--- config.mk ---
export PLATFORM = ihp-sg13g2
export DESIGN_NAME = alu_8_bit_sequencer
export DESIGN_NICKNAME = d
export VERILOG_FILES = /design/src/rtl/alu_seq_pkg.sv /design/src/rtl/alu_8_bit_sequencer.sv
export SDC_FILE = /design/constraint.sdc
export NUM_CORES = 1
export LEC_CHECK = 0
export BUFFER_PORTS_ARGS = -buffer_cell sg13g2_buf_4
export CAP_MARGIN = 10
export CORE_UTILIZATION = 42
export CTS_CLUSTER_DIAMETER = 60
export CTS_CLUSTER_SIZE = 5
export DETAILED_ROUTE_END_ITERATION = 10
export PLACE_DENSITY = 0.71
export SETUP_SLACK_MARGIN = 0.4
export SYNTH_ARGS = -nofsm -noshare
export SYNTH_HDL_FRONTEND = slang
export SYNTH_SLANG_ARGS = --single-unit
--- constraint.sdc ---
create_clock -name Clock_In -period 3.05 [get_ports Clock_In]
set_clock_uncertainty 0.05 [all_clocks]
set_input_delay 0.1525 -clock Clock_In [delete_from_list [all_inputs] [get_ports Clock_In]]
set_output_delay 0.1525 -clock Clock_In [all_outputs]
set_load 0.005 [all_outputs]
--- src/rtl/alu_seq_pkg.sv ---
// -----------------------------------------------------------------------------
// alu_seq_pkg
// Shared constants for the 8-bit ALU command sequencer:
//   - ALU opcode constants (0..7 arithmetic, 8..F logical)
//   - FSM state encoding (IDLE / ISSUE / RESP)
//   - is_div_zero(): flags divide/modulo with a zero divisor
// -----------------------------------------------------------------------------
package alu_seq_pkg;

   localparam logic [3:0] OP_INC  = 4'h0;
   localparam logic [3:0] OP_DEC  = 4'h1;
   localparam logic [3:0] OP_ADD  = 4'h2;
   localparam logic [3:0] OP_SUB  = 4'h3;
   localparam logic [3:0] OP_RSUB = 4'h4;
   localparam logic [3:0] OP_MUL  = 4'h5;
   localparam logic [3:0] OP_DIV  = 4'h6;
   localparam logic [3:0] OP_MOD  = 4'h7;
   localparam logic [3:0] OP_AND  = 4'h8;
   localparam logic [3:0] OP_OR   = 4'h9;
   localparam logic [3:0] OP_NOTA = 4'hA;
   localparam logic [3:0] OP_NOTB = 4'hB;
   localparam logic [3:0] OP_NAND = 4'hC;
   localparam logic [3:0] OP_NOR  = 4'hD;
   localparam logic [3:0] OP_XOR  = 4'hE;
   localparam logic [3:0] OP_XNOR = 4'hF;

   localparam logic [1:0] IDLE  = 2'd0;
   localparam logic [1:0] ISSUE = 2'd1;
   localparam logic [1:0] RESP  = 2'd2;

   // The downstream ALU has no zero-divisor handling, so these commands
   // must never reach it.
   function automatic logic is_div_zero(input logic [3:0] op, input logic [7:0] b);
      return ((op == OP_DIV) || (op == OP_MOD)) && (b == 8'h00);
   endfunction

endpackage

--- src/rtl/alu_8_bit_sequencer.sv ---
// -----------------------------------------------------------------------------
// alu_8_bit_sequencer
// Registered command front-end for an 8-bit combinational ALU that sits
// beside this block in the parent.
//
// Optional feature macro: ALU_SEQ_ACCUM_EN
//   defined   : adds Cmd_Use_Acc_In and an 8-bit accumulator that can replace
//               operand A; it loads every captured result.
//   undefined : operand A always comes from Cmd_A_In.
//
// Handshakes: a transfer happens on a rising edge where valid and ready are
// both high. Valid never depends on ready; once Rsp_Valid_Out is high the
// Rsp_* payload stays stable until the transfer edge.
//
// Ports:
//   Clock_In, Reset_In (async, active high)
//   Cmd_Valid_In / Cmd_Ready_Out / Cmd_Op_In / Cmd_A_In / Cmd_B_In : command
//   ALU_Enable_Out / ALU_Op_Out / ALU_A_Out / ALU_B_Out            : to ALU
//   ALU_Result_In / ALU_Carry_In                                   : from ALU
//   Rsp_Valid_Out / Rsp_Ready_In / Rsp_Result_Out / Rsp_Carry_Out /
//   Rsp_Zero_Out / Rsp_Div_Zero_Out                                : response
//   Busy_Out        : state != IDLE
//   Op_Count_Out    : completed responses, wraps
//   Dbg_State_Out   : current FSM state (alu_seq_pkg encoding)
// -----------------------------------------------------------------------------
module alu_8_bit_sequencer
   import alu_seq_pkg::*;
#(
   parameter int unsigned COUNT_WIDTH     = 16,
   parameter logic [7:0]  DIV_ZERO_RESULT = 8'hFF
) (
   input  logic                   Clock_In,
   input  logic                   Reset_In,
   input  logic                   Cmd_Valid_In,
   output logic                   Cmd_Ready_Out,
   input  logic [3:0]             Cmd_Op_In,
   input  logic [7:0]             Cmd_A_In,
   input  logic [7:0]             Cmd_B_In,
`ifdef ALU_SEQ_ACCUM_EN
   input  logic                   Cmd_Use_Acc_In,
`endif
   output logic                   ALU_Enable_Out,
   output logic [3:0]             ALU_Op_Out,
   output logic [7:0]             ALU_A_Out,
   output logic [7:0]             ALU_B_Out,
   input  logic [7:0]             ALU_Result_In,
   input  logic                   ALU_Carry_In,
   output logic                   Rsp_Valid_Out,
   input  logic                   Rsp_Ready_In,
   output logic [7:0]             Rsp_Result_Out,
   output logic                   Rsp_Carry_Out,
   output logic                   Rsp_Zero_Out,
   output logic                   Rsp_Div_Zero_Out,
   output logic                   Busy_Out,
   output logic [COUNT_WIDTH-1:0] Op_Count_Out,
   output logic [1:0]             Dbg_State_Out
);

   logic [1:0] state;
   logic       issue_div_zero;   // latched at acceptance, gates the ALU enable
   logic [7:0] a_sel;
   logic [7:0] cap_result;
   logic       cap_carry;

`ifdef ALU_SEQ_ACCUM_EN
   logic [7:0] acc;
   always_comb begin
      a_sel = Cmd_Use_Acc_In ? acc : Cmd_A_In;
   end
`else
   always_comb begin
      a_sel = Cmd_A_In;
   end
`endif

   // A zero divisor never enables the ALU, so its outputs are floating; the
   // substitute result is taken instead of whatever is on ALU_Result_In.
   always_comb begin
      cap_result = issue_div_zero ? DIV_ZERO_RESULT : ALU_Result_In;
      cap_carry  = issue_div_zero ? 1'b0 : ALU_Carry_In;
   end

   // Decoded straight from the async-reset state register so that enable and
   // valid fall the instant reset asserts.
   always_comb begin
      Cmd_Ready_Out  = (state == IDLE);
      Busy_Out       = (state != IDLE);
      Rsp_Valid_Out  = (state == RESP);
      ALU_Enable_Out = (state == ISSUE) && !issue_div_zero;
      Dbg_State_Out  = state;
   end

   always_ff @(posedge Clock_In or posedge Reset_In) begin
      if (Reset_In) begin
         state            <= IDLE;
         issue_div_zero   <= 1'b0;
         ALU_Op_Out       <= 4'h0;
         ALU_A_Out        <= 8'h00;
         ALU_B_Out        <= 8'h00;
         Rsp_Result_Out   <= 8'h00;
         Rsp_Carry_Out    <= 1'b0;
         Rsp_Zero_Out     <= 1'b0;
         Rsp_Div_Zero_Out <= 1'b0;
         Op_Count_Out     <= '0;
`ifdef ALU_SEQ_ACCUM_EN
         acc              <= 8'h00;
`endif
      end else begin
         case (state)
            IDLE: begin
               if (Cmd_Valid_In) begin
                  ALU_Op_Out     <= Cmd_Op_In;
                  ALU_A_Out      <= a_sel;
                  ALU_B_Out      <= Cmd_B_In;
                  issue_div_zero <= is_div_zero(Cmd_Op_In, Cmd_B_In);
                  state          <= ISSUE;
               end
            end
            ISSUE: begin
               Rsp_Result_Out   <= cap_result;
               Rsp_Carry_Out    <= cap_carry;
               Rsp_Zero_Out     <= (cap_result == 8'h00);
               Rsp_Div_Zero_Out <= issue_div_zero;
`ifdef ALU_SEQ_ACCUM_EN
               acc              <= cap_result;
`endif
               state            <= RESP;
            end
            RESP: begin
               if (Rsp_Ready_In) begin
                  Op_Count_Out <= Op_Count_Out + COUNT_WIDTH'(1);
                  state        <= IDLE;
               end
            end
            default: state <= IDLE;
         endcase
      end
   end

endmodule

## After elaboration in Yosys (flattened, before gate mapping)

Cells that the tools add are included.

- Reduce and logical (&&, ||, !) cells: 11
- Multipliers: 0
- Mux-type cells: 5
- $add $sub $neg: 1
- Equal/unequal tests: 6
- Shift-type cells: 0
- Divide/modulo/power cells: 0
- Order comparisons: 0
- Bitwise operators: 0

Operator list:

| kind | number |
|---|---|
| $add 16x1->16 const B | 1 |
| $logic_not 8->1 | 2 |
| $eq 4x3->1 const B | 2 |
| $mux 8 | 1 |
| $pmux 2 s3 | 1 |
| $reduce_and 2->1 | 3 |
| $mux 2 | 2 |
| $eq 2x1->1 const B | 1 |
| $eq 2x2->1 const B | 1 |
| $logic_and 1x1->1 | 2 |
| $logic_not 2->1 | 1 |
| $ne 2x1->1 const B | 1 |
| $ne 2x2->1 const B | 1 |
| $reduce_bool 2->1 | 1 |
| $logic_not 1->1 | 1 |
| $logic_or 1x1->1 | 1 |
| $mux 1 | 1 |

- Bits in latches: 0
- Memories kept: 0
- ROM bits: 0
- Bits of input ports: 33
- RAM bits: 0
- Output and inout bits: 53
- Bits in registers: 50

## Longest topological paths before layout

Gate-level depths: netlist (run 1).

- Depth after elaboration: 3
- Mapped depth: 5

## Least setup slack after synthesis (run 1)

Ideal clock, no wire load.

- Path type: register to register
- Start: reg Op_Count_Out[1]
- End: reg Op_Count_Out[15]
- Stages on the path, launching flop included: 5
- Required time: 2.878 ns
- Slack: 2.022 ns
- Arrival: 0.856 ns
- Path buffers: 0
- Clock period less this slack: 1.028 ns
- Cells stage by stage: dfrbpq_1 -> nand4_1 -> nor4_2 -> nand4_1 -> xnor2_1

- Cells in the longest elaborated chain, start to end: 1

Ends and longest elaborated chain:

| element | line | source |
|---|---|---|
| start, declared | alu_8_bit_sequencer.sv:55 | `output logic [COUNT_WIDTH-1:0] Op_Count_Out,` |
| start signal, assigned | alu_8_bit_sequencer.sv:131 | `Op_Count_Out <= Op_Count_Out + COUNT_WIDTH'(1);` |
| $add 16x1->16 | alu_8_bit_sequencer.sv:131 |  |

No other way between the ends.
A chain may end at the register's enable or synchronous reset.

## Worst setup path in the final report (run 1)

- Start: reg state[0] (netlist: Dbg_State_Out[0])
- End: reg ALU_Op_Out[3]

- Cells in the longest elaborated chain, start to end: 2

Ends and longest elaborated chain:

| element | line | source |
|---|---|---|
| start, declared | alu_8_bit_sequencer.sv:59 | `logic [1:0] state;` |
| start signal, assigned | alu_8_bit_sequencer.sv:95 | `state <= IDLE;` |
| start signal, assigned | alu_8_bit_sequencer.sv:116 | `state <= ISSUE;` |
| start signal, assigned | alu_8_bit_sequencer.sv:127 | `state <= RESP;` |
| $logic_not 2->1 | alu_8_bit_sequencer.sv:109 | `case (state)` |
| $reduce_and 2->1 (no line) | -- |  |
| end signal, assigned | alu_8_bit_sequencer.sv:112 | `ALU_Op_Out <= Cmd_Op_In;` |
| end, declared | alu_8_bit_sequencer.sv:43 | `output logic [3:0] ALU_Op_Out,` |

No other way between the ends.

==> results of run 1 <==
## area by class of cell
type                    count  area (um2)  share of cell area, %
multi-input cells          97        1190                   22.8
clock inverters             6        32.7                  0.627
flip-flops and latches     50        2450                   47.0
inverters                  14        76.2                   1.46
repair buffers             99        1340                   25.6
clock buffers               9         131                   2.51
## per-stage QoR
| step | setup slack, ps | total power [mW] | instances |
|---|---|---|---|
| global placement | 1840 | 1.92 | 260 |
| floorplan | 1770 | 1.52 | 166 |
| finish | 1780 | 2.17 | 275 |
| detailed placement | 1770 | 1.94 | 260 |
| global route | 1680 | 2.27 | 275 |
| CTS | 1750 | 2.20 | 275 |
## sequential cells by signal, summed over array words and instances, names as in the netlist
register / count
Rsp_Zero_Out: 1
Rsp_Div_Zero_Out: 1
issue_div_zero: 1
Op_Count_Out: 16
Rsp_Carry_Out: 1
ALU_A_Out: 8
ALU_Op_Out: 4
Rsp_Result_Out: 8
ALU_B_Out: 8
Dbg_State_Out: 2
## cells in the final DEF, fill, tap and decap left out, drive strengths merged
cell and count:
a21oi 7, a22oi 1, and2 2, and3 1, and4 1, buf 108, dfrbpq 50, inv 20
mux2 21, nand2 10, nand2b 3, nand3 6, nand3b 1, nand4 5, nor2 4, nor2b 1
nor3 8, nor4 6, o21ai 4, xnor2 15, xor2 1
## cells by family after synthesis
kind of cell / count (synthesis)
xor+xnor: 16
simple gates: 48
mux: 21
compound gates: 12
flops: 50
buf+inv: 19
## metal layers
metal,part of all wire (%),global-route usage [%]
Metal2,62,17.5
Metal3,38,8.67
Metal4,0.21,0
Metal5,0,0
## worst min-delay path, cell delays in order
cell and delay, ps:
buf_4 60, nand2b_1 30, o21ai_1 50
## power groups by stage
stage / combinational, mW / clock [mW] / sequential (mW)
after floorplan: 0.223 / 0 / 1.30
after global placement: 0.614 / 0 / 1.31
after detailed placement: 0.622 / 0 / 1.32
after CTS: 0.624 / 0.265 / 1.31
after global routing: 0.661 / 0.286 / 1.33
final: 0.610 / 0.255 / 1.30
## path summary, 6_finish.rpt
check / to / cells after the start
worst min-delay path: Rsp_Carry_Out / 3
min in group asynchronous: ALU_A_Out[3] / 2
worst max-delay path: ALU_Op_Out[3] / 5
max in group asynchronous: ALU_Op_Out[2] / 4
worst min register to register: Op_Count_Out[15] / 1
worst max register to register: ALU_Op_Out[3] / 5
==> summary.md, run 1 <==
| Metric | Value |
|---|---|
| Outcome | `finished clean` |
| Post_cts resized | `0` |
| Hold Fails Final Rpt | `0` |
| Sequential area share after synthesis | `~65%` |
| Antenna viol nets, final | `0` |
| CTS Buf Count | `9` |
| Largest net degree at the start of global routing | `9` |
| Post-synth top area cell | `dfrbpq_1` |
| Detailed-route wire length per cell | `~27 um` |
| Crit-path cells | `nor2_1 > nand2_1 > buf_1 > buf_1 > mux2_1` |
| Clock network power share | `a little under an eighth` |
| Final instance area | `between 0.005 and 0.006 mm2` |
| Clk sinks | `50` |
| Peak supply drop | `0.00166 V` |
| Internal | `1.71 mW` |
| Hold-fix buffers, CTS | `0` |
| Critical Path Most Common Cell | `buf_1` |
| Slew headroom | `between 80% and 90%` |
| WP data arrival | `1330 ps` |
| Crit-path slowest cell | `dfrbpq_1` |
| Drt pass-1 iters | `4` |
| # nets final | `~300` |
| Die Wd | `130 um` |
| Share of Yosys cell area claimed by the top area cell type | `approximately two thirds` |
| Sw frac | `21.0%` |
| Complex-gate fraction of the synthesized area | `under 10%` |
| Filler cells | `between 400 and 500` |
| Multiplexer area fraction after synthesis | `just over 10%` |
| DP Wirelength | `around 6.2 mm` |
| Fin crit share | `about two fifths` |
| CP max FO | `8` |
| Main combinational cell family by area after synthesis | `simple AND/OR/NAND/NOR gates` |
| Most frequent cell after synthesis | `dfrbpq_1` |
| Fmax achieved | `approximately 0.79 GHz` |
| Metal3 WL | `2.83 mm` |
| Synth Cell Area | `0.00375 mm2` |
| Critical Path RT | `3110 ps` |
| Crit path launch type | `flip-flop` |
| Final min period | `roughly 1300 ps` |
| Unrepaired setup endpoints after global routing | `false` |
| Max-Cap Viols | `0` |
| Antenna Cells | `0` |
| Synth Flop Type | `dfrbpq_1` |
| # H-tree levels | `3` |
| Simple-Gate Fraction of Synth Area | `roughly an eighth` |
| Sequential fraction of design power | `60.1%` |
| Final count of pins violating max slew | `0` |
| Wirelength, routed | `7.46 mm` |
| Fin util | `61.1%` |
| Synth top cells by count | `50 x dfrbpq_1, 21 x mux2_1, 15 x xnor2_1, 14 x inv_1, 10 x nand2_1` |
| Mean area per synthesized cell | `about 23 um2` |
| Root Buffer | `buf_4` |
| Worst-Skew Late Latency | `230 ps` |
| Leak pwr | `around 250 nW` |
| Worst slew pin tran | `approximately 260 ps` |
| Total die area | `approximately 0.017 mm2` |
| Ranking of synthesized cells by area | `dfrbpq_1 65%, mux2_1 10%, xnor2_1 5.8%` |
| Synth cell types | `23` |
| WP buf/inv | `2` |
| Clock tree buffer depth | `2` |
| Share of layout cells above drive strength 1 | `a little over a third` |
| Buffers on Ports | `85` |
| Antenna violations before repair | `0` |
| Crit end category | `flip-flop` |
| Rows | `24` |
| DRT iter0 DRCs | `94` |
| Vias | `between 1k and 1.5k` |
| R2r startpoint | `Dbg_State_Out[0]` |
| Synthesis-stage register bit count | `50` |
| GRT Total Usage | `6.28%` |
| DRC viols | `0` |
| Net load switching power | `around 0.45 mW` |
| Setup-failing EPs final | `0` |
| Proportion of power drawn by combinational gates | `~28%` |
| Reg clk slew, reported paths | `approximately 50 ps` |
| Crit Path Category | `reg2reg` |
| Die height | `about 130 um` |
| Yosys warning count | `1` |
| Worst setup startpoint | `Dbg_State_Out[0]` |
| CP top delay family | `buffers and inverters` |
| First-pass GRT wire length | `11.2 mm` |
| I/O pins | `86` |
| Gate Count Post-Synth | `around 170` |
| CTS tree | `done` |
| Min-delay src | `ALU_Carry_In` |
| Starting Density | `about 44%` |
| Mapped Nets | `a little under 200` |
| Metal4 wire len | `16 um` |
| R2r setup slk | `roughly 1800 ps` |
| Setup TNS Final | `0 ps` |
| Vias in the first global route | `~1.6k` |
| GRT overflow | `0` |
| HP Class | `in2reg` |
| N_taps | `0` |
| Placed inst area | `a little over 0.005 mm2` |
| Vias/cell | `approximately 5.4` |
| XOR/XNOR Fraction of Synth Area | `6.19%` |
| Metal2 Routed Length | `4.61 mm` |
| Gpl congestion | `around 0.51` |
| Core ar. | `roughly 0.0085 mm2` |
| Critical Path Max Stage Delay | `about 220 ps` |
| Pwr/cell area | `~420 mW/mm2` |
| Fin Hold WS | `about 52 ps` |
| Post-CTS Setup Bufs | `0` |
| Area delta synth->final | `38.9%` |
| Pins over their fanout limit | `0` |
Note: power is estimated with default switching activity, not from simulation.
==> run 2: changes to the inputs <==
--- a/config.mk
+++ b/config.mk
@@ -11,7 +11,7 @@
 export CTS_CLUSTER_DIAMETER = 60
 export CTS_CLUSTER_SIZE = 5
 export DETAILED_ROUTE_END_ITERATION = 10
-export PLACE_DENSITY = 0.71
+export PLACE_DENSITY = 0.73
 export SETUP_SLACK_MARGIN = 0.4
 export SYNTH_ARGS = -nofsm -noshare
 export SYNTH_HDL_FRONTEND = slang
==> constraint.sdc (replaced) <==
create_clock -name Clock_In -period 1.1 [get_ports Clock_In]
set_clock_uncertainty 0.05 [all_clocks]
set_input_delay 0.055 -clock Clock_In [delete_from_list [all_inputs] [get_ports Clock_In]]
set_output_delay 0.055 -clock Clock_In [all_outputs]
set_load 0.005 [all_outputs]
==> summary.md, run 2 (synthesis gave the netlist of run 1 again) <==
| Metric | Value |
|---|---|
| Metal2 usage | `19.4% (+1.8 points)` |
| Commonest cells after routing, fill and taps aside | `86 x buf_4, 36 x dfrbpq_1, 29 x dlygate4sd3_1` |
| Final min period | `1130 ps (-136 ps)` |
| R2r setup slk | `-30 ps (-1810 ps)` |
| Multi-input logic area | `0.00133 mm2 (+12%)` |
| Outcome | `finished with violations` |
| Fin crit share | `103% (+61 points)` |
| CTS tree | `done` |
| Max reg flops | `16 (unchanged)` |
| Final WS setup | `-32.8 ps (-1810 ps)` |
| Die height | `130 um (unchanged)` |
| Filler cells | `276 (-38%)` |
| # H-tree levels | `3 (unchanged)` |
| Antenna violations before repair | `0 (unchanged)` |
| R2r startpoint | `Op_Count_Out[4]` |
| Clk sinks | `50 (unchanged)` |
| Pwr/cell area | `1090 mW/mm2 (+160%)` |
| Worst Reg-to-Reg Cells | `5 (unchanged)` |
| Detailed-route wire length per cell | `30.4 um (+12%)` |
| Vias | `1972 (+34%)` |
| Leak pwr | `204 nW (-17%)` |
| Wirelength, routed | `10.6 mm (+42%)` |
| Antenna viol nets, final | `0 (unchanged)` |
| Fin util | `78.0% (+17 points)` |
| WP data arrival | `1190 ps (-140 ps)` |
| R2R Path End | `Op_Count_Out[15]` |
| Vias/cell | `5.68 (+6.1%)` |
| Core ar. | `0.00853 mm2 (unchanged)` |
| Worst Hold End | `issue_div_zero` |
| Worst Hold Depth | `4 (+1)` |
| Root Buffer | `buf_4` |
| Setup TNS Final | `-59.1 ps (-59.1 ps)` |
| Fin Hold WS | `23.2 ps (-28.9 ps)` |
| Total die area | `0.0168 mm2 (unchanged)` |
| Drt pass-1 iters | `4 (unchanged)` |
| Clock tree buffer depth | `2 (unchanged)` |
| First-pass GRT wire length | `13.6 mm (+21%)` |
| Area delta synth->final | `77.3%` |
| Worst setup startpoint | `Op_Count_Out[4]` |
| N_taps | `0 (unchanged)` |
| Antenna Cells | `0 (unchanged)` |
| Vias in the first global route | `1932 (+20%)` |
| CP max FO | `4 (-4)` |
| Hold Fails Final Rpt | `0 (unchanged)` |
| Global routing usage on Metal4 | `0% (unchanged)` |
| Max-Cap Viols | `0 (unchanged)` |
| GRT Total Usage | `7.58% (+1.3 points)` |
| Setup-failing EPs final | `2 (+2)` |
| Slew headroom | `90.6% (+1.1 points)` |
| Min-delay src | `Cmd_Op_In[3]` |
| Biggest register | `Op_Count_Out` |
| Crit Path Category | `reg2reg` |
| GRT overflow | `0 (unchanged)` |
| I/O pins | `86 (unchanged)` |
| DRT iter0 DRCs | `110 (+17%)` |
| Worst slew pin tran | `236 ps (-28.1 ps)` |
| HP Class | `in2reg` |
| # nets final | `376 (+24%)` |
| DP Wirelength | `6.22 mm (-0.30%)` |
| Critical Path RT | `1160 ps (-1950 ps)` |
| Pins over their fanout limit | `0 (unchanged)` |
| Share of layout cells above drive strength 1 | `48.4% (+13 points)` |
| Unrepaired setup endpoints after global routing | `true` |
| Reg clk slew, reported paths | `60 ps (about the same)` |
| Crit end category | `flip-flop` |
| GRT Metal3 Usage | `11.8% (+3.2 points)` |
| Register area | `0.00247 mm2 (+1.0%)` |
| Violated checks | `setup timing` |
| Largest net degree at the start of global routing | `9 (unchanged)` |
| DRC viols | `0 (unchanged)` |
| Peak supply drop | `0.00697 V (+320%)` |
| CTS Buf Count | `9 (unchanged)` |
| Rows | `24 (unchanged)` |
| Buffers on Ports | `85 (unchanged)` |
| Crit path launch type | `flip-flop` |
| GRT busiest layer | `Metal2` |
| Commonest non-fill, non-tap cell in the layout | `buf_4` |
| Die Wd | `130 um (unchanged)` |
| Final count of pins violating max slew | `0 (unchanged)` |
| Gpl congestion | `0.553 (+9.0%)` |
| Fmax achieved | `0.883 GHz (+12%)` |
| Worst-Skew Late Latency | `240 ps (about the same)` |
| Starting Density | `44.0% (unchanged)` |
## run 2: cell type report
cell class                      count  share of cell area [%]
Clock buffer                        9                    1.96
Clock inverter                      6                   0.491
Inverter                           14                    1.44
Multi-Input combinational cell     97                    20.0
Sequential cell                    50                    37.2
Timing Repair Buffer              171                    39.0
## run 2: critical path: stages (launching register included)
cell and delay (ps):
dfrbpq_1 240, nand2_1 140, nor4_2 180, buf_2 130, nand4_1 130, xnor2_1 140
## run 2: metal layers
| layer | wire length, um | share of wire, % |
|---|---|---|
| Metal3 | 4280 | 41 |
| Metal4 | 499 | 4.7 |
| Metal2 | 5770 | 55 |
| Metal5 | 12 | 0.11 |
## run 2: power by group
part,total (mW),switching [mW],internal [mW]
combinational,2.88,0.956,1.93
clock,0.750,0.431,0.319
sequential,3.65,0.304,3.35
total,7.28,1.69,5.59
## run 2: what timing repair did
action | in CTS | in global routing
hold buffers | 29 | 0
setup buffers | 24 | 9
endpoints found under the hold margin | 33 | 0
pin swaps | 9 | 16
resized for setup | 37 | 45
endpoints found under the setup margin | 56 | 67
## run 2: how the worst max path moves through the flow
stage / to / slack [ps] / depth (start not counted)
after floorplan: Op_Count_Out[15] / 130 / 4
after global placement: Op_Count_Out[15] / 90 / 4
after detailed placement: Op_Count_Out[15] / 2 / 4
after CTS: Op_Count_Out[15] / 60 / 5
after global routing: Op_Count_Out[15] / -110 / 5
final: Op_Count_Out[15] / -30 / 5
## run 2: metrics by stage
step | worst slack (ps) | total power [mW] | std cells | instance area, um2
floorplan | 135 | 4.32 | 166 | 3870
global placement | 86.6 | 5.42 | 270 | 5220
detailed placement | 2.34 | 5.46 | 270 | 5220
CTS | 58.7 | 6.63 | 338 | 6270
global route | -110 | 7.56 | 347 | 6660
finish | -32.8 | 7.28 | 347 | 6660
==> run 3: changes to the inputs <==
--- a/config.mk
+++ b/config.mk
@@ -5,13 +5,13 @@
 export SDC_FILE = /design/constraint.sdc
 export NUM_CORES = 1
 export LEC_CHECK = 0
-export BUFFER_PORTS_ARGS = -buffer_cell sg13g2_buf_4
+export BUFFER_PORTS_ARGS = -buffer_cell sg13g2_buf_2
 export CAP_MARGIN = 10
-export CORE_UTILIZATION = 42
+export CORE_UTILIZATION = 44
 export CTS_CLUSTER_DIAMETER = 60
 export CTS_CLUSTER_SIZE = 5
 export DETAILED_ROUTE_END_ITERATION = 10
-export PLACE_DENSITY = 0.73
+export PLACE_DENSITY = 0.76
 export SETUP_SLACK_MARGIN = 0.4
 export SYNTH_ARGS = -nofsm -noshare
 export SYNTH_HDL_FRONTEND = slang
==> summary.md, run 3 (synthesis gave the netlist of run 1 again) <==
| Metric | Value |
|---|---|
| Outcome | `finished clean` |
| Commonest cells after routing, fill and taps aside | `96 x buf_2, 38 x dfrbpq_1, 31 x dlygate4sd3_1` |
| Crit Path Category | `reg2reg` |
| Vias in the first global route | `1875 (-3.0%)` |
| HP Class | `in2reg` |
| Final count of pins violating max slew | `0 (unchanged)` |
| DP Wirelength | `5.86 mm (-5.8%)` |
| Rows | `24 (unchanged)` |
| Max reg flops | `16 (unchanged)` |
| Final instance area | `0.00576 mm2 (-13%)` |
| Net load switching power | `1.39 mW (-18%)` |
| Reg clk slew, reported paths | `50 ps (about the same)` |
| Crit-path slowest cell | `dfrbpq_2` |
| GRT overflow | `0 (unchanged)` |
| Core ar. | `0.00832 mm2 (-2.6%)` |
| Fin Hold WS | `15.7 ps (-7.56 ps)` |
| WP data arrival | `1110 ps (-80 ps)` |
| Total die area | `0.0162 mm2 (-3.3%)` |
| # nets final | `363 (-3.5%)` |
| Fmax achieved | `0.965 GHz (+9.3%)` |
| WP buf/inv | `1 (unchanged)` |
| Buffers on Ports | `85 (unchanged)` |
| Share of layout cells above drive strength 1 | `44.8% (-3.6 points)` |
| Starting Density | `45.1% (+1.2 points)` |
| CTS Buf Count | `9 (unchanged)` |
| Antenna viol nets, final | `0 (unchanged)` |
| I/O pins | `86 (unchanged)` |
| Largest net degree at the start of global routing | `9 (unchanged)` |
| # H-tree levels | `3 (unchanged)` |
| Pwr/cell area | `1080 mW/mm2 (-1.7%)` |
| Vias | `1736 (-12%)` |
| Clock network power share | `11.8% (+1.5 points)` |
| Crit-path cells | `nand4_1 > nor4_2 > buf_2 > nand4_1 > xnor2_1` |
| Setup TNS Final | `0 ps (+59.1 ps)` |
| Metal3 WL | `3.24 mm (-24%)` |
| Critical Path Most Common Cell | `nand4_1` |
| Root Buffer | `buf_4` |
| Proportion of power drawn by combinational gates | `29.9% (-9.7 points)` |
| Critical Path RT | `1170 ps (about the same)` |
| Vias/cell | `5.18 (-8.8%)` |
| Critical Path Max Stage Delay | `200 ps (-40 ps)` |
| Placed inst area | `0.00473 mm2 (-9.4%)` |
| CP max FO | `3 (-1)` |
| Die height | `127 um (-1.7%)` |
| Crit end category | `flip-flop` |
| Pins over their fanout limit | `0 (unchanged)` |
| CTS tree | `done` |
| Crit path launch type | `flip-flop` |
| Sequential fraction of design power | `58.3% (+8.2 points)` |
| Worst-Skew Late Latency | `230 ps (about the same)` |
| Antenna violations before repair | `0 (unchanged)` |
| First-pass GRT wire length | `12.9 mm (-5.3%)` |
| CP top delay family | `simple AND/OR/NAND/NOR gates` |
| Unrepaired setup endpoints after global routing | `true` |
| Metal4 wire len | `106 um (-79%)` |
| Hold Fails Final Rpt | `0 (unchanged)` |
| Commonest non-fill, non-tap cell in the layout | `buf_2` |
| N_taps | `0 (unchanged)` |
| Top sig layer | `Metal4` |
| Area delta synth->final | `53.5%` |
| Biggest register | `Op_Count_Out` |
| DRC viols | `0 (unchanged)` |
| DRT iter0 DRCs | `80 (-27%)` |
| GRT Total Usage | `7.49% (-0.094 points)` |
| Internal | `4.80 mW (-14%)` |
| Fin crit share | `94.2% (-8.8 points)` |
| Worst slew pin tran | `227 ps (-8.41 ps)` |
| Drt pass-1 iters | `4 (unchanged)` |
| Sw frac | `22.5% (-0.73 points)` |
| Slew headroom | `90.9% (+0.34 points)` |
| Tot Pwr | `6.20 mW (-15%)` |
| Clock tree buffer depth | `2 (unchanged)` |
| Metal2 Routed Length | `5.20 mm (-9.8%)` |
| Max-Cap Viols | `0 (unchanged)` |
| Final min period | `1040 ps (-96.4 ps)` |
| Leak pwr | `212 nW (+4.2%)` |
| Peak supply drop | `0.0122 V (+75%)` |
| Die Wd | `127 um (-1.7%)` |
| Setup-failing EPs final | `0 (-2)` |
| Clk sinks | `50 (unchanged)` |
| Wirelength, routed | `8.55 mm (-19%)` |
| Detailed-route wire length per cell | `25.5 um (-16%)` |
| Gpl congestion | `0.563 (+1.8%)` |
| Antenna Cells | `0 (unchanged)` |
==> run 3: per-stage QoR <==
step | util, % | worst slack, ps | cells
after global placement | 56.8 | 86.3 | 266
after CTS | 68.1 | 82.4 | 332
after global routing | 69.3 | 15.8 | 335
final | 69.3 | 63.6 | 335
after detailed placement | 56.8 | 29.5 | 266
after floorplan | - | 135 | 166
==> run 3: worst register-to-register path, stage delays in order, from the launching register on <==
cell and delay [ps]:
dfrbpq_2 200, nand4_1 160, nor4_2 160, buf_2 130
nand4_1 110, xnor2_1 110
==> run 3: what timing repair did <==
item | CTS | global route
hold endpoints to repair | 34 | 0
hold buffers | 31 | 0
pin swaps | 9 | 8
setup buffers | 19 | 3
resized for setup | 23 | 18
setup endpoints to repair | 53 | 65
==> run 3: metal layers <==
layer   global-route usage [%]  vias up
Metal5                       0        -
Metal2                    20.8      770
Metal1                       -      943
Metal4                       0        0
Metal3                    10.5       23
==> run 3: path summary, 6_finish.rpt <==
check	to	depth (start not counted)	startpoint	slack [ps]
worst max-delay path	Op_Count_Out[15]	5	Op_Count_Out[1]	60
worst min-delay path	Op_Count_Out[2]	3	Rsp_Ready_In	20
worst max register to register	Op_Count_Out[15]	5	Op_Count_Out[1]	60
worst min register to register	Op_Count_Out[15]	1	Op_Count_Out[15]	230
max in group asynchronous	Op_Count_Out[8]	3	Reset_In	560
min in group asynchronous	ALU_A_Out[5]	3	Reset_In	90
==> run 3: area by class of cell <==
class	instances	area (um2)
sequential	50	2470
inverter	14	90.7
clock inverter	6	32.7
multi-input combinational	97	1290
clock buffer	10	138
fill	366	2560
timing repair buffer	158	1740
==> run 3: power by group through the flow <==
stage,clock network (mW),logic [mW],registers [mW]
floorplan,0,0.711,3.61
global placement,0,1.42,3.63
detailed placement,0,1.44,3.64
CTS,0.752,1.76,3.59
global route,0.818,2.00,3.67
finish,0.733,1.85,3.61
